--- src/rtl/ram_arbiter_pkg.sv ---
// Shared encodings for the RAM arbiter: access sizes, read/write, FSM states and grant owner.
package ram_arbiter_pkg;

    localparam logic [1:0] SIZE_BYTE = 2'b00;
    localparam logic [1:0] SIZE_HALF = 2'b01;
    localparam logic [1:0] SIZE_WORD = 2'b10;

    localparam logic RW_READ  = 1'b0;
    localparam logic RW_WRITE = 1'b1;

    typedef enum logic [1:0] {
        ST_IDLE   = 2'd0,
        ST_ACCESS = 2'd1,
        ST_RESP   = 2'd2
    } state_t;

    typedef enum logic {
        GRANT_I = 1'b0,
        GRANT_D = 1'b1
    } grant_t;

    // Both 10 and 11 mean word on the request side; the RAM only ever sees 10.
    function automatic logic [1:0] norm_size(input logic [1:0] size);
        return (size == SIZE_BYTE || size == SIZE_HALF) ? size : SIZE_WORD;
    endfunction

endpackage

--- src/rtl/ram_req_check.sv ---
// Combinational legality check for one RAM access: alignment (optional) and
// address range (the last byte touched must stay inside the RAM).
module ram_req_check
    import ram_arbiter_pkg::*;
#(
    parameter int ADDR_W      = 9,
    parameter bit CHECK_ALIGN = 1'b1
)(
    input  logic [1:0]        size,
    input  logic [ADDR_W-1:0] addr,
    output logic              legal
);

    logic [ADDR_W:0] span;
    logic [ADDR_W:0] last_byte;
    logic            aligned;

    always_comb begin
        span    = '0;
        aligned = 1'b1;
        case (size)
            SIZE_BYTE: begin
                span    = (ADDR_W+1)'(0);
                aligned = 1'b1;
            end
            SIZE_HALF: begin
                span    = (ADDR_W+1)'(1);
                aligned = ~addr[0];
            end
            default: begin
                span    = (ADDR_W+1)'(3);
                aligned = (addr[1:0] == 2'b00);
            end
        endcase
        // A carry into the extra top bit means the access runs off the end of the RAM.
        last_byte = {1'b0, addr} + span;
        legal     = ~last_byte[ADDR_W] & (aligned | ~CHECK_ALIGN);
    end

endmodule

--- src/rtl/ram_arbiter.sv ---
// Round-robin arbiter sharing one byte-addressed RAM between an instruction-fetch
// port (word reads) and a data port (byte/half/word reads and writes).
module ram_arbiter
    import ram_arbiter_pkg::*;
#(
    parameter int ADDR_W      = 9,
    parameter int WAIT_CYCLES = 1,
    parameter bit CHECK_ALIGN = 1'b1
)(
    input  logic              clk,
    input  logic              reset,
    input  logic              i_req,
    input  logic [ADDR_W-1:0] i_addr,
    output logic              i_ack,
    output logic [31:0]       i_rdata,
    output logic              i_err,
    input  logic              d_req,
    input  logic              d_rw,
    input  logic [1:0]        d_size,
    input  logic              d_se,
    input  logic [ADDR_W-1:0] d_addr,
    input  logic [31:0]       d_wdata,
    output logic              d_ack,
    output logic [31:0]       d_rdata,
    output logic              d_err,
    output logic              ram_en,
    output logic              ram_rw,
    output logic              ram_se,
    output logic [1:0]        ram_size,
    output logic [ADDR_W-1:0] ram_addr,
    output logic [31:0]       ram_din,
    input  logic [31:0]       ram_dout
);

    localparam int CNT_W = (WAIT_CYCLES > 1) ? $clog2(WAIT_CYCLES) : 1;

    // Handshake: a requester raises req with its inputs stable and holds both until
    // it sees a one-cycle ack; rdata/err are valid only in that ack cycle.
    state_t            state;
    state_t            state_nx;
    grant_t            grant_q;
    grant_t            last_grant;
    grant_t            grant_nx;
    logic [CNT_W-1:0]  wait_cnt;
    logic [31:0]       rdata_q;
    logic              err_q;
    logic              any_req;
    logic              access_done;
    logic              chk_legal;
    logic [1:0]        chk_size;
    logic [ADDR_W-1:0] chk_addr;

    // On a tie the port that was not served last wins, so neither can starve.
    always_comb begin
        any_req = i_req | d_req;
        if (i_req && d_req) begin
            grant_nx = (last_grant == GRANT_I) ? GRANT_D : GRANT_I;
        end else if (d_req) begin
            grant_nx = GRANT_D;
        end else begin
            grant_nx = GRANT_I;
        end
        chk_size = (grant_nx == GRANT_D) ? norm_size(d_size) : SIZE_WORD;
        chk_addr = (grant_nx == GRANT_D) ? d_addr : i_addr;
    end

    ram_req_check #(
        .ADDR_W      (ADDR_W),
        .CHECK_ALIGN (CHECK_ALIGN)
    ) u_check (
        .size  (chk_size),
        .addr  (chk_addr),
        .legal (chk_legal)
    );

    assign access_done = (wait_cnt == '0);

    always_ff @(posedge clk) begin
        if (reset) begin
            state <= ST_IDLE;
        end else begin
            state <= state_nx;
        end
    end

    always_comb begin
        state_nx = state;
        case (state)
            ST_IDLE: begin
                if (any_req) begin
                    state_nx = chk_legal ? ST_ACCESS : ST_RESP;
                end
            end
            ST_ACCESS: begin
                if (access_done) begin
                    state_nx = ST_RESP;
                end
            end
            ST_RESP: state_nx = ST_IDLE;
            default: state_nx = ST_IDLE;
        endcase
    end

    // RAM control is registered at grant time and held until the next grant.
    always_ff @(posedge clk) begin
        if (reset) begin
            grant_q    <= GRANT_I;
            last_grant <= GRANT_D;
            wait_cnt   <= '0;
            rdata_q    <= '0;
            err_q      <= 1'b0;
            ram_rw     <= RW_READ;
            ram_se     <= 1'b0;
            ram_size   <= SIZE_BYTE;
            ram_addr   <= '0;
            ram_din    <= '0;
        end else begin
            case (state)
                ST_IDLE: begin
                    if (any_req) begin
                        grant_q    <= grant_nx;
                        last_grant <= grant_nx;
                        err_q      <= ~chk_legal;
                        rdata_q    <= '0;
                        wait_cnt   <= CNT_W'(WAIT_CYCLES - 1);
                        if (grant_nx == GRANT_D) begin
                            ram_rw   <= d_rw;
                            ram_size <= norm_size(d_size);
                            ram_se   <= d_se;
                            ram_addr <= d_addr;
                            ram_din  <= d_wdata;
                        end else begin
                            ram_rw   <= RW_READ;
                            ram_size <= SIZE_WORD;
                            ram_se   <= 1'b0;
                            ram_addr <= i_addr;
                            ram_din  <= '0;
                        end
                    end
                end
                ST_ACCESS: begin
                    if (access_done) begin
                        if (ram_rw == RW_READ) begin
                            rdata_q <= ram_dout;
                        end
                    end else begin
                        wait_cnt <= wait_cnt - CNT_W'(1);
                    end
                end
                default: ;
            endcase
        end
    end

    always_comb begin
        ram_en  = (state == ST_ACCESS);
        i_ack   = (state == ST_RESP) && (grant_q == GRANT_I);
        d_ack   = (state == ST_RESP) && (grant_q == GRANT_D);
        i_rdata = i_ack ? rdata_q : '0;
        d_rdata = d_ack ? rdata_q : '0;
        i_err   = i_ack & err_q;
        d_err   = d_ack & err_q;
    end

endmodule

--- config.mk ---
export PLATFORM = ihp-sg13g2
export DESIGN_NAME = ram_arbiter
export DESIGN_NICKNAME = d
export VERILOG_FILES = /design/src/rtl/ram_arbiter_pkg.sv /design/src/rtl/ram_req_check.sv /design/src/rtl/ram_arbiter.sv
export SDC_FILE = /design/constraint.sdc
export NUM_CORES = 1
export LEC_CHECK = 0
export BUFFER_PORTS_ARGS = -buffer_cell sg13g2_buf_4
export CAP_MARGIN = 40
export CORE_UTILIZATION = 52
export DETAILED_ROUTE_END_ITERATION = 10
export PLACE_DENSITY = 0.88
export REMOVE_ABC_BUFFERS = 1
export SYNTH_ARGS = -nofsm -noshare
export SYNTH_HDL_FRONTEND = slang
export SYNTH_SLANG_ARGS = --single-unit
--- constraint.sdc ---
create_clock -name clk -period 2 [get_ports clk]
set_clock_uncertainty 0.05 [all_clocks]
set_input_delay 0.6 -clock clk [delete_from_list [all_inputs] [get_ports clk]]
set_output_delay 0.6 -clock clk [all_outputs]
set_load 0.02 [all_outputs]
# ---- Yosys cells after proc, flatten, opt, wreduce, memory -nomap -nowiden
# Index checks and enable logic that the tools add are counted.
dict set report op_classes {
  addsub 2
  n_eq_ne 7
  mux 24
  n_bitwise 8
  n_reduce_logical 13
}
# op n
set op_table {}
lappend op_table {{$mux W32} 6}
lappend op_table {{$pmux W32 S2} 1}
lappend op_table {{$add A9 B2 Y10} 1}
lappend op_table {{$mux W2} 5}
lappend op_table {{$mux W9} 1}
lappend op_table {{$logic_not A2 Y1} 4}
lappend op_table {{$pmux W2 S2} 2}
lappend op_table {{$mux W1} 7}
lappend op_table {{$eq A2 B1 Y1 const B} 3}
lappend op_table {{$ne A2 B2 Y1 const B} 3}
lappend op_table {{$reduce_and A2 Y1} 3}
lappend op_table {{$not A1 Y1} 4}
lappend op_table {{$pmux W1 S2} 2}
lappend op_table {{$reduce_and A4 Y1} 1}
lappend op_table {{$and A1 B1 Y1} 3}
lappend op_table {{$logic_and A1 B1 Y1} 3}
lappend op_table {{$eq A2 B2 Y1 const B} 1}
lappend op_table {{$reduce_bool A2 Y1} 1}
lappend op_table {{$logic_or A1 B1 Y1} 1}
lappend op_table {{$or A1 B1 Y1} 1}
lappend op_table {{$sub A1 B1 Y1 const B} 1}
dict set report totals {
  reg_bits 83
  input_bits 90
  output_inout_bits 114
}

# ---- Depth between registers and ports, before layout
# Gate-level depths: netlist of run 1.
dict set report logic_depth {
  ltp_word 12
  depth_mapped 6
  ltp_nobuf 4
}

# ---- Cells and area by module
# A second synthesis of run 1 with hierarchy kept.
dict set report unflattened {
  cells_unflattened 511
  area_unflattened_um2 8094.0
}
# mod instances cells_each area_each_um2
set modules_own_cells {}
lappend modules_own_cells {ram_arbiter 1 509 8074.1}
lappend modules_own_cells {ram_req_check 1 2 19.9}

# ---- Worst setup path before layout of run 1
# No wires, ideal clock.
dict set report synth_path {
  kind {reg2out}
  start {register state[1]}
  end {output port d_rdata[22]}
  arrival_time_ns 0.838
  setup_slack_ns 0.512
  path_stages_with_launch 6
  n_path_buf 2
  path_cell_list {dfrbpq_1 -> nor2b_1 -> and2_1 -> buf_1 -> buf_2 -> and2_1}
}
dict set report synth_between {
  elab_chain_cells 3
}
# element line
set synth_rtl {}
lappend synth_rtl {{start, declared} ram_arbiter.sv:39} ;# state_t state;
lappend synth_rtl {{start signal, assigned} ram_arbiter.sv:82} ;# state <= state_nx;
lappend synth_rtl {{$eq A2 B2 Y1} ram_arbiter.sv:158} ;# d_ack = (state == ST_RESP) && (grant_q == GRANT_D);
lappend synth_rtl {{$logic_and A1 B1 Y1} ram_arbiter.sv:158}
lappend synth_rtl {{net d_ack} ram_arbiter.sv:23} ;# output logic d_ack,
lappend synth_rtl {{$mux W32} ram_arbiter.sv:160} ;# d_rdata = d_ack ? rdata_q : '0;
lappend synth_rtl {{end, declared} ram_arbiter.sv:24} ;# output logic [31:0] d_rdata,
# The timed path passes the listed nets, and every way through them passes these cells.

# ---- Worst setup path after layout of run 1
dict set report layout_path {
  start {register state[1]}
  end {output port i_rdata[14]}
}
dict set report layout_between {
  elab_chain_cells 3
}
# element line
set layout_rtl {}
lappend layout_rtl {{$eq A2 B2 Y1} ram_arbiter.sv:157} ;# i_ack = (state == ST_RESP) && (grant_q == GRANT_I);
lappend layout_rtl {{$logic_and A1 B1 Y1} ram_arbiter.sv:157}
lappend layout_rtl {{$mux W32} ram_arbiter.sv:159} ;# i_rdata = i_ack ? rdata_q : '0;
lappend layout_rtl {{end, declared} ram_arbiter.sv:15} ;# output logic [31:0] i_rdata,
# Every way passes these cells.

==> qor.csv, run 1 <==
stage,metric,value,unit
cts,cts_root_buffer,buf_4,
cts,cts_hold_buf,0,
routing,dr_total_vias,3737,
setup_path,cp_cell_sequence,nor2b_2 > nor2b_2 > buf_4 > buf_2 > and2_1 > buf_4,
cts,cts_buffer_depth,2,
routing,routed-wl-metal3,7670,microns
cts,clk_latency,0.33,ns
routing,ant_nets,0,
sta,fanout_violations,1,
logic_synthesis,ys_seq_area_frac,0.571,
cts,htreeDepth,4,
setup_path,worstPathRequired,1.35,ns
routing,drtIter0Drc,179,
finish,final_common_cell,buf_4,
routing,drt_first_pass_iters,4,
sta,timing.final.crit_share,0.951,
pwr,power_leakage,232,nW
setup_path,slowest_stage,dfrbpq_2,
hold_path,worstHoldPathType,reg -> reg,
routing,wl_metal4,629,microns
setup_path,crit_path_start_kind,register,
global_routing,grt_overflow_total,0,
finish,fin_area,11000,sq um
sta,slew_viol_final,0,
sta,hold_violations,0,
pwr,peakVddDrop,0.00576,V
routing,via_per_inst,5.21,
global_routing,grt_pass1_vias,3881,
placed_design,post-place-cells,686,
finish,final_cell_mix,"buf_4 (206), and2_1 (99), tiehi (82)",
finish,multi_input_area,2630,sq um
logic_synthesis,ys_warn_count,1,
sta,post-route-min-period,1.90,ns
status,violations,fanout limit,
cts,postCtsSetupBuffers,0,
floorplan,taps,0,
placed_design,dp_worst_setup_slack,0.281,ns
status,outcome,"finished, violations left",
finish,fin_cells,717,
finish,layout-drive-gt1-share,0.329,
floorplan,io-pin-count,204,
floorplan,rows,30,
logic_synthesis,syn_area_per_cell,18.1,sq um
logic_synthesis,synth_cell_types,24,
global_routing,grt_max_degree,17,
sta,max_freq,0.526,GHz
finish,fillers,491,
finish,seqCellArea,4020,sq um
setup_path,endpoint_kind,primary output,
setup_path,crit_arrival,1.25,ns
sta,setup_viol,0,
setup_path,cp_max_fo,8,
global_routing,antenna_found_initial,0,
pwr,powerDensity,353,nW/um^2
sta,slew_headroom,0.849,
setup_path,worstSetupPathType,reg -> out,
finish,insertedDiodeCount,0,
floorplan,core,13100,sq um
floorplan,die_h,151,microns
sta,tns,0,ns
setup_path,crit_family,simple AND/OR/NAND/NOR gates,
placed_design,placed_cell_area,10500,sq um
floorplan,dieWidth,151,microns
logic_synthesis,syn_inst,388,
sta,hold-worst-slack,0.254,ns
cts,cts.sinks,82,
floorplan,start_util,0.536,
routing,postRouteWirelength,18600,microns
routing,drcViolationCount,0,
cts,cts_tree,done,
cts,cts_buffers,17,
global_routing,grt_pass1_wl,28700,microns
setup_path,critical_path_buf_inv_count,3,
routing,wl_per_cell,26.0,microns
cts,clk_pin_slew_worst_paths,0.03,ns
logic_synthesis,netlist_area,7030,sq um
cts,cts_resized,5,
global_routing,grt_usage,0.111,
placed_design,hpwlAfterDp,15300,microns
floorplan,dieArea,22900,sq um
finish,nNetsFinal,795,
sta,tightestPinTransition,0.380,ns
sta,setup_ws,0.0972,ns
finish,area_delta_synth_final,57.1,%
run,maxCapViolCount,0,
logic_synthesis,ys_seq_elements,82,
placed_design,portBuffers,203,
setup_path,slowest_delay,0.21,ns
routing,wirelength_metal2,10300,microns
placed_design,gp_congestion,0.595,
-- area by class of cell --
cell class,instances,area share
Sequential cell,82,0.364
Inverter,3,0.00197
Multi-Input combinational cell,271,0.238
Clock buffer,17,0.0355
Timing Repair Buffer,248,0.300
Tie cell,82,0.0539
Clock inverter,14,0.00690
-- routing by layer --
layer | up-vias | GRT usage | part of all wire
Metal2 | 1699 | 0.299 | 0.55
Metal5 | - | 0 | 0
Metal3 | 88 | 0.158 | 0.41
Metal4 | 0 | 0.00356 | 0.034
Metal1 | 1950 | - | -
-- synthesized netlist by cell type --
| library cell | number | area [sq um] |
|---|---|---|
| nor4_2 | 1 | 21.8 |
| nor2b_2 | 1 | 12.7 |
| buf_8 | 5 | 118 |
| nand2_1 | 8 | 58.1 |
| o21ai_1 | 14 | 127 |
| dfrbpq_1 | 82 | 4020 |
| a21oi_1 | 24 | 218 |
| inv_1 | 2 | 10.9 |
| nand2b_1 | 1 | 9.07 |
| a21o_1 | 32 | 406 |
| buf_2 | 12 | 109 |
| inv_4 | 1 | 10.9 |
| and2_1 | 100 | 907 |
| a21oi_2 | 1 | 14.5 |
| and3_1 | 11 | 140 |
| or3_1 | 1 | 12.7 |
| nor2_1 | 38 | 276 |
| buf_1 | 9 | 65.3 |
| a22oi_1 | 34 | 369 |
| buf_4 | 5 | 72.6 |
| nor2b_1 | 2 | 18.1 |
| nand4_1 | 2 | 21.8 |
| or2_1 | 1 | 9.07 |
| tiehi | 1 | 7.26 |
-- per-stage QoR --
step                utilization  power, mW
detailed placement        0.804       2.84
global placement          0.804       2.83
floorplan                     -       2.56
CTS                       0.841       3.91
finish                    0.842       3.90
global route              0.842       4.03
-- power by group --
part           internal (mW)  switching, mW
clock                  0.624          0.443
sequential              2.33         0.0370
combinational          0.229          0.237
total                   3.18          0.718
-- worst min-delay path: stages, from the launching register on --
cell and delay, ns:
dfrbpq_1 0.18, nand2_1 0.04, a21oi_1 0.05
-- state kept, by name, indices dropped and copies added (netlist names) --
| signal | cells |
|---|---|
| ram_size | 2 |
| ram_addr | 9 |
| ram_din | 32 |
| err_q | 1 |
| ram_se | 1 |
| rdata_q | 32 |
| grant_q | 1 |
| state | 2 |
| last_grant | 1 |
| ram_rw | 1 |
-- worst paths after layout --
| kind | slack [ns] | to | cells after the start | from |
|---|---|---|---|---|
| max reg2reg | 0.74 | ram_din[13]$_SDFFE_PP0P_ | 6 | state[0]$_SDFFE_PP0P_ |
| max | 0.1 | i_rdata[14] | 6 | state[1]$_SDFFE_PP0P_ |
| min reg2reg | 0.25 | ram_size[0]$_SDFFE_PP0P_ | 2 | ram_size[0]$_SDFFE_PP0P_ |
| min | 0.25 | ram_size[0]$_SDFFE_PP0P_ | 2 | ram_size[0]$_SDFFE_PP0P_ |
-- cells by family (layout without fill, tap and decap cells) --
family,Yosys count,count (layout),share of synthesized area
buffers and inverters,34,282,0.0550
DFF,82,82,0.571
other,1,82,0.00103
and+or+nand+nor,166,166,0.211
AOI/OAI and AO/OA,105,105,0.161
No activity file was read; power rests on OpenSTA's default activity.
==> run 2, diff against run 1 <==
==> constraint.sdc (replaced) <==
create_clock -name clk -period 2 [get_ports clk]
set_clock_uncertainty 0.05 [all_clocks]
set_input_delay 0.6 -clock clk [delete_from_list [all_inputs] [get_ports clk]]
set_output_delay 0.6 -clock clk [all_outputs]
set_load 0.01 [all_outputs]
==> qor.csv, run 2 (synthesis gave the netlist of run 1 again) <==
stage,metric,value,unit,change
global_routing,grt_pass1_vias,3906,,+0.64%
status,outcome,"finished, violations left",,
cts,cts_buffer_depth,2,,unchanged
hold_path,hold_start,ram_size[0]$_SDFFE_PP0P_,,
global_routing,grt_overflow_total,0,,unchanged
global_routing,grt_max_degree,17,,unchanged
cts,clk_pin_slew_worst_paths,0.03,ns,about the same
finish,final_cell_mix,"buf_4 (205), and2_1 (99), tiehi (82)",,
cts,cts_buffers,17,,unchanged
routing,drt_first_pass_iters,5,,+1
sta,timing.final.crit_share,0.951,,about the same
routing,ant_nets,0,,unchanged
finish,layout-drive-gt1-share,0.324,,-0.00509
routing,postRouteWirelength,18500,microns,-0.34%
routing,wl_per_cell,25.8,microns,-0.62%
hold_path,whs_endpoint,ram_size[0]$_SDFFE_PP0P_,,
finish,final_common_cell,buf_4,,
setup_path,crit_arrival,1.25,ns,about the same
finish,fin_cells,719,,+0.28%
routing,highest_layer,Metal4,,
sta,hold_violations,0,,unchanged
status,violations,fanout limit,,
floorplan,die_h,151,microns,unchanged
routing,dr_total_vias,3675,,-1.7%
placed_design,dp_worst_setup_slack,0.274,ns,-0.00706 ns
sta,slew_headroom,0.852,,+0.00367
sta,slew_viol_final,0,,unchanged
pwr,powerDensity,350,nW/um^2,-0.87%
setup_path,worstPathRequired,1.35,ns,about the same
sta,max_freq,0.526,GHz,about the same
placed_design,post-place-cells,684,,-0.29%
routing,drcViolationCount,0,,unchanged
sta,setup_ws,0.0976,ns,+0.000374 ns
finish,nNetsFinal,797,,+0.25%
floorplan,start_util,0.536,,unchanged
cts,clk_latency,0.33,ns,about the same
pwr,peakVddDrop,0.00469,V,-19%
global_routing,antenna_found_initial,0,,unchanged
placed_design,placed_cell_area,10500,sq um,-0.14%
finish,area_delta_synth_final,57.1,%,about the same
global_routing,grt_pass1_wl,28800,microns,+0.45%
setup_path,cp_max_fo,8,,unchanged
hold_path,worstHoldPathType,reg -> reg,,
finish,fin_area,11100,sq um,about the same
routing,via_per_inst,5.11,,-1.9%
setup_path,endpoint_kind,primary output,,
floorplan,core,13100,sq um,unchanged
setup_path,worstSetupPathType,reg -> out,,
floorplan,dieArea,22900,sq um,unchanged
routing,wirelength_metal2,10300,microns,-0.17%
floorplan,io-pin-count,204,,unchanged
run,maxCapViolCount,0,,unchanged
routing,drtIter0Drc,159,,-11%
finish,reg_top3,"ram_din (32), rdata_q (32), ram_addr (9)",,
sta,fanout_violations,1,,unchanged
sta,tns,0,ns,unchanged
placed_design,hpwlAfterDp,15500,microns,+1.2%
cts,cts.sinks,82,,unchanged
placed_design,portBuffers,203,,unchanged
setup_path,ff2ff_setup_slack,0.73,ns,about the same
routing,routed-wl-metal3,7700,microns,+0.43%
finish,insertedDiodeCount,0,,unchanged
global_routing,grt_usage,0.112,,+0.00124
cts,htreeDepth,4,,unchanged
setup_path,r2r_cells,6,,unchanged
setup_path,regToRegEndpoint,ram_din[20]$_SDFFE_PP0P_,,
routing,wl_metal4,551,microns,-12%
hold_path,hold-path-cell-count,2,,unchanged
sta,tightestPinTransition,0.371,ns,-0.00922 ns
pwr,p_total,3.86,mW,-0.84%
cts,cts_root_buffer,buf_4,,
sta,setup_viol,0,,unchanged
setup_path,crit_path_start_kind,register,,
pwr,power_leakage,237,nW,+2.0%
cts,cts_tree,done,,
placed_design,gp_congestion,0.586,,-1.6%
cts,cts_hold_buf,0,,unchanged
floorplan,rows,30,,unchanged
floorplan,dieWidth,151,microns,unchanged
setup_path,r2r-start,state[0]$_SDFFE_PP0P_,,
floorplan,taps,0,,unchanged
sta,post-route-min-period,1.90,ns,-0.000374 ns
run 2: cell types whose count changed in the layout (fill, tap and decap cells not counted), sizes merged:
cell	previous run	this run
buf	265	267
run 2: what timing repair did:
| item | CTS | global route |
|---|---|---|
| resized for setup | 4 | 3 |
| pin swaps | 0 | 1 |
| endpoints found under the setup margin | 21 | 51 |
| setup buffers | 2 | 2 |
run 2: routing by layer:
| layer | track usage | vias to the layer above |
|---|---|---|
| Metal3 | 0.159 | 72 |
| Metal5 | 0 | - |
| Metal1 | - | 1953 |
| Metal2 | 0.302 | 1650 |
| Metal4 | 0.00455 | 0 |
run 2: worst max-delay path by stage:
stage	depth (start not counted)	slack, ns	from	end
3_5_place_dp	7	0.27	d_req	rdata_q[30]$_SDFFE_PP0P_
5_1_grt	6	-0.006	state[1]$_SDFFE_PP0P_	i_rdata[22]
3_3_place_gp	6	0.33	state[1]$_SDFFE_PP0P_	i_rdata[0]
4_1_cts	6	0.02	state[1]$_SDFFE_PP0P_	i_rdata[22]
6_report	6	0.1	state[1]$_SDFFE_PP0P_	i_rdata[22]
2_1_floorplan	3	0.14	state[1]$_SDFFE_PP0P_	i_err
run 2: area by class of cell:
cell class | count | area, sq um
clock buffers | 17 | 392
clock inverters | 14 | 76.2
fillers | 468 | 2070
inverters | 3 | 21.8
multi-input cells | 271 | 2630
flip-flops and latches | 82 | 4020
tie cells | 82 | 595
repair buffers | 250 | 3320
run 2: worst max-delay path, stage by stage, from the launching register on:
cell	delay, ns
dfrbpq_2	0.21
nor2b_2	0.12
nor2b_2	0.14
buf_4	0.14
buf_2	0.11
and2_1	0.11
buf_4	0.09
run 2: metrics by stage:
step	hold WS [ns]	utilization
after floorplan	0.242	-
after global placement	0.236	0.803
after detailed placement	0.248	0.803
after CTS	0.258	0.841
after global routing	0.274	0.842
final	0.254	0.842
run 2: power breakdown:
part	switching, mW	internal [mW]	total, mW
clock	0.439	0.624	1.06
sequential	0.0372	2.33	2.36
combinational	0.213	0.225	0.438
==> run 3, diff against run 2 <==
PLACE_DENSITY = 0.95   (was 0.88)
==> qor.csv, run 3 (synthesis gave the netlist of run 1 again) <==
stage,metric,value,unit,change
finish,final_cell_mix,"buf_4 (204), and2_1 (99), tiehi (82)",,
routing,dr_total_vias,3734,,+1.6%
setup_path,critPathLaunch,state[1]$_SDFFE_PP0P_,,
setup_path,cp_max_fo,8,,unchanged
sta,hold_violations,0,,unchanged
setup_path,worstPathRequired,1.35,ns,about the same
placed_design,gp_congestion,0.591,,+0.96%
status,violations,fanout limit,,
global_routing,grt_max_degree,17,,unchanged
sta,slew_headroom,0.874,,+0.0221
setup_path,crit_arrival,1.25,ns,about the same
routing,wl_metal4,429,microns,-22%
sta,setup_viol,0,,unchanged
finish,final_common_cell,buf_4,,
floorplan,io-pin-count,204,,unchanged
pwr,power_leakage,243,nW,+2.5%
finish,nNetsFinal,797,,unchanged
floorplan,taps,0,,unchanged
cts,cts_buffers,17,,unchanged
global_routing,grt_usage,0.111,,-0.000471
setup_path,ff2ff_setup_slack,0.65,ns,-0.08 ns
routing,drcViolationCount,0,,unchanged
cts,cts.sinks,82,,unchanged
pwr,pwr-share-seq,0.611,,about the same
setup_path,endpoint_kind,primary output,,
finish,insertedDiodeCount,0,,unchanged
run,maxCapViolCount,0,,unchanged
cts,cts_buffer_depth,2,,unchanged
floorplan,dieArea,22900,sq um,unchanged
cts,clk_pin_slew_worst_paths,0.03,ns,about the same
floorplan,die_h,151,microns,unchanged
pwr,p_total,3.87,mW,+0.14%
global_routing,antenna_found_initial,0,,unchanged
cts,cts_tree,done,,
finish,fin_cells,719,,unchanged
cts,cts_hold_buf,0,,unchanged
sta,fanout_violations,1,,unchanged
routing,routed-wl-metal3,7990,microns,+3.8%
floorplan,rows,30,,unchanged
routing,drtIter0Drc,223,,+40%
setup_path,crit_path_end,i_rdata[6],,
setup_path,r2r-start,state[0]$_SDFFE_PP0P_,,
pwr,netSwitchingPower,0.694,mW,+0.78%
sta,slew_viol_final,0,,unchanged
global_routing,grt_pass1_vias,3866,,-1.0%
status,outcome,"finished, violations left",,
placed_design,hpwlAfterDp,15700,microns,+1.4%
pwr,peakVddDrop,0.00570,V,+22%
finish,reg_top3,"ram_din (32), rdata_q (32), ram_addr (9)",,
setup_path,worstSetupPathType,reg -> out,,
setup_path,regToRegEndpoint,ram_din[10]$_SDFFE_PP0P_,,
setup_path,crit_path_start_kind,register,,
sta,post-route-min-period,1.90,ns,-0.00117 ns
pwr,internal_power,3.17,mW,about the same
floorplan,start_util,0.536,,unchanged
setup_path,r2r_cells,6,,unchanged
sta,max_freq,0.526,GHz,about the same
pwr,p_comb_frac,0.114,,about the same
sta,tightestPinTransition,0.315,ns,-0.0555 ns
finish,layout-drive-gt1-share,0.330,,+0.00556
pwr,p_sw_frac,0.179,,+0.00114
hold_path,worstHoldPathType,reg -> reg,,
placed_design,portBuffers,203,,unchanged
floorplan,dieWidth,151,microns,unchanged
cts,cts_root_buffer,buf_4,,
routing,via_per_inst,5.19,,+1.6%
cts,htreeDepth,4,,unchanged
placed_design,post-place-cells,684,,unchanged
finish,area_delta_synth_final,57.0,%,
routing,ant_nets,0,,unchanged
floorplan,core,13100,sq um,unchanged
routing,wirelength_metal2,10500,microns,+1.8%
global_routing,grt_pass1_wl,28500,microns,-1.0%
global_routing,grt_overflow_total,0,,unchanged
routing,postRouteWirelength,18900,microns,+1.9%
sta,timing.final.crit_share,0.951,,about the same
routing,wl_per_cell,26.3,microns,+1.9%
pwr,powerDensity,350,nW/um^2,+0.25%
finish,fillers,443,,-5.3%
pwr,clkPwrFrac,0.275,,about the same
cts,clk_latency,0.33,ns,about the same
routing,drt_first_pass_iters,4,,-1
==> run 3: cell types whose count changed in the layout (fill, tap and decap cells not counted) <==
cell   delta
buf_1     -4
buf_8     -1
buf_4     -1
buf_2     +6
==> run 3: stage by stage <==
stage | TNS, ns | utilization | hold slack [ns] | instance area [sq um] | setup slack (ns)
finish | 0 | 0.841 | 0.270 | 11000 | 0.0988
detailed placement | 0 | 0.802 | 0.250 | 10500 | 0.195
floorplan | 0 | - | 0.242 | 7260 | 0.143
global route | -0.00260 | 0.841 | 0.287 | 11000 | -0.00260
CTS | -0.0701 | 0.838 | 0.273 | 11000 | -0.0104
global placement | 0 | 0.802 | 0.238 | 10500 | 0.253
==> run 3: worst max-delay path, cell delays in order (launching register included) <==
cell      delay (ns)
dfrbpq_2        0.21
nor2b_2         0.12
nor2b_2         0.14
buf_2           0.12
buf_2           0.13
and2_1          0.11
buf_4           0.09
==> run 3: final cells by class <==
type / instances / area [sq um] / area share
clock buffer: 17 / 392 / 0.0355
multi-input combinational: 271 / 2630 / 0.238
tie: 82 / 595 / 0.0539
sequential: 82 / 4020 / 0.364
inverter: 3 / 21.8 / 0.00197
timing repair buffer: 250 / 3300 / 0.299
clock inverter: 14 / 76.2 / 0.00690
==> run 3: repair_timing <==
| item | in CTS | in global routing |
|---|---|---|
| cloned | 0 | 0 |
| setup buffers | 1 | 4 |
| setup endpoints to repair | 54 | 54 |
| gates resized for setup | 2 | 8 |
==> run 3: worst min path at each step <==
stage                                   from                       end  slack, ns  cells after the start
floorplan           ram_size[0]$_SDFFE_PP0P_  ram_size[0]$_SDFFE_PP0P_       0.24                      2
global placement    ram_size[0]$_SDFFE_PP0P_  ram_size[0]$_SDFFE_PP0P_       0.24                      2
detailed placement  ram_size[1]$_SDFFE_PP0P_  ram_size[1]$_SDFFE_PP0P_       0.25                      2
CTS                  rdata_q[5]$_SDFFE_PP0P_   rdata_q[5]$_SDFFE_PP0P_       0.27                      1
global route         rdata_q[8]$_SDFFE_PP0P_   rdata_q[8]$_SDFFE_PP0P_       0.29                      1
finish               rdata_q[4]$_SDFFE_PP0P_   rdata_q[4]$_SDFFE_PP0P_       0.27                      1
==> run 3: power groups by stage <==
| stage | clock [mW] | combinational, mW | sequential (mW) |
|---|---|---|---|
| 6_report | 1.06 | 0.441 | 2.36 |
| 5_1_grt | 1.15 | 0.480 | 2.37 |
| 4_1_cts | 1.08 | 0.431 | 2.36 |
| 3_5_place_dp | 0 | 0.425 | 2.39 |
| 3_3_place_gp | 0 | 0.408 | 2.38 |
| 2_1_floorplan | 0 | 0.146 | 2.39 |
==> run 3: routing by layer <==
layer	GRT usage	part of all wire
Metal3	0.162	0.42
Metal5	0	0
Metal2	0.298	0.55
Metal4	0.00317	0.023
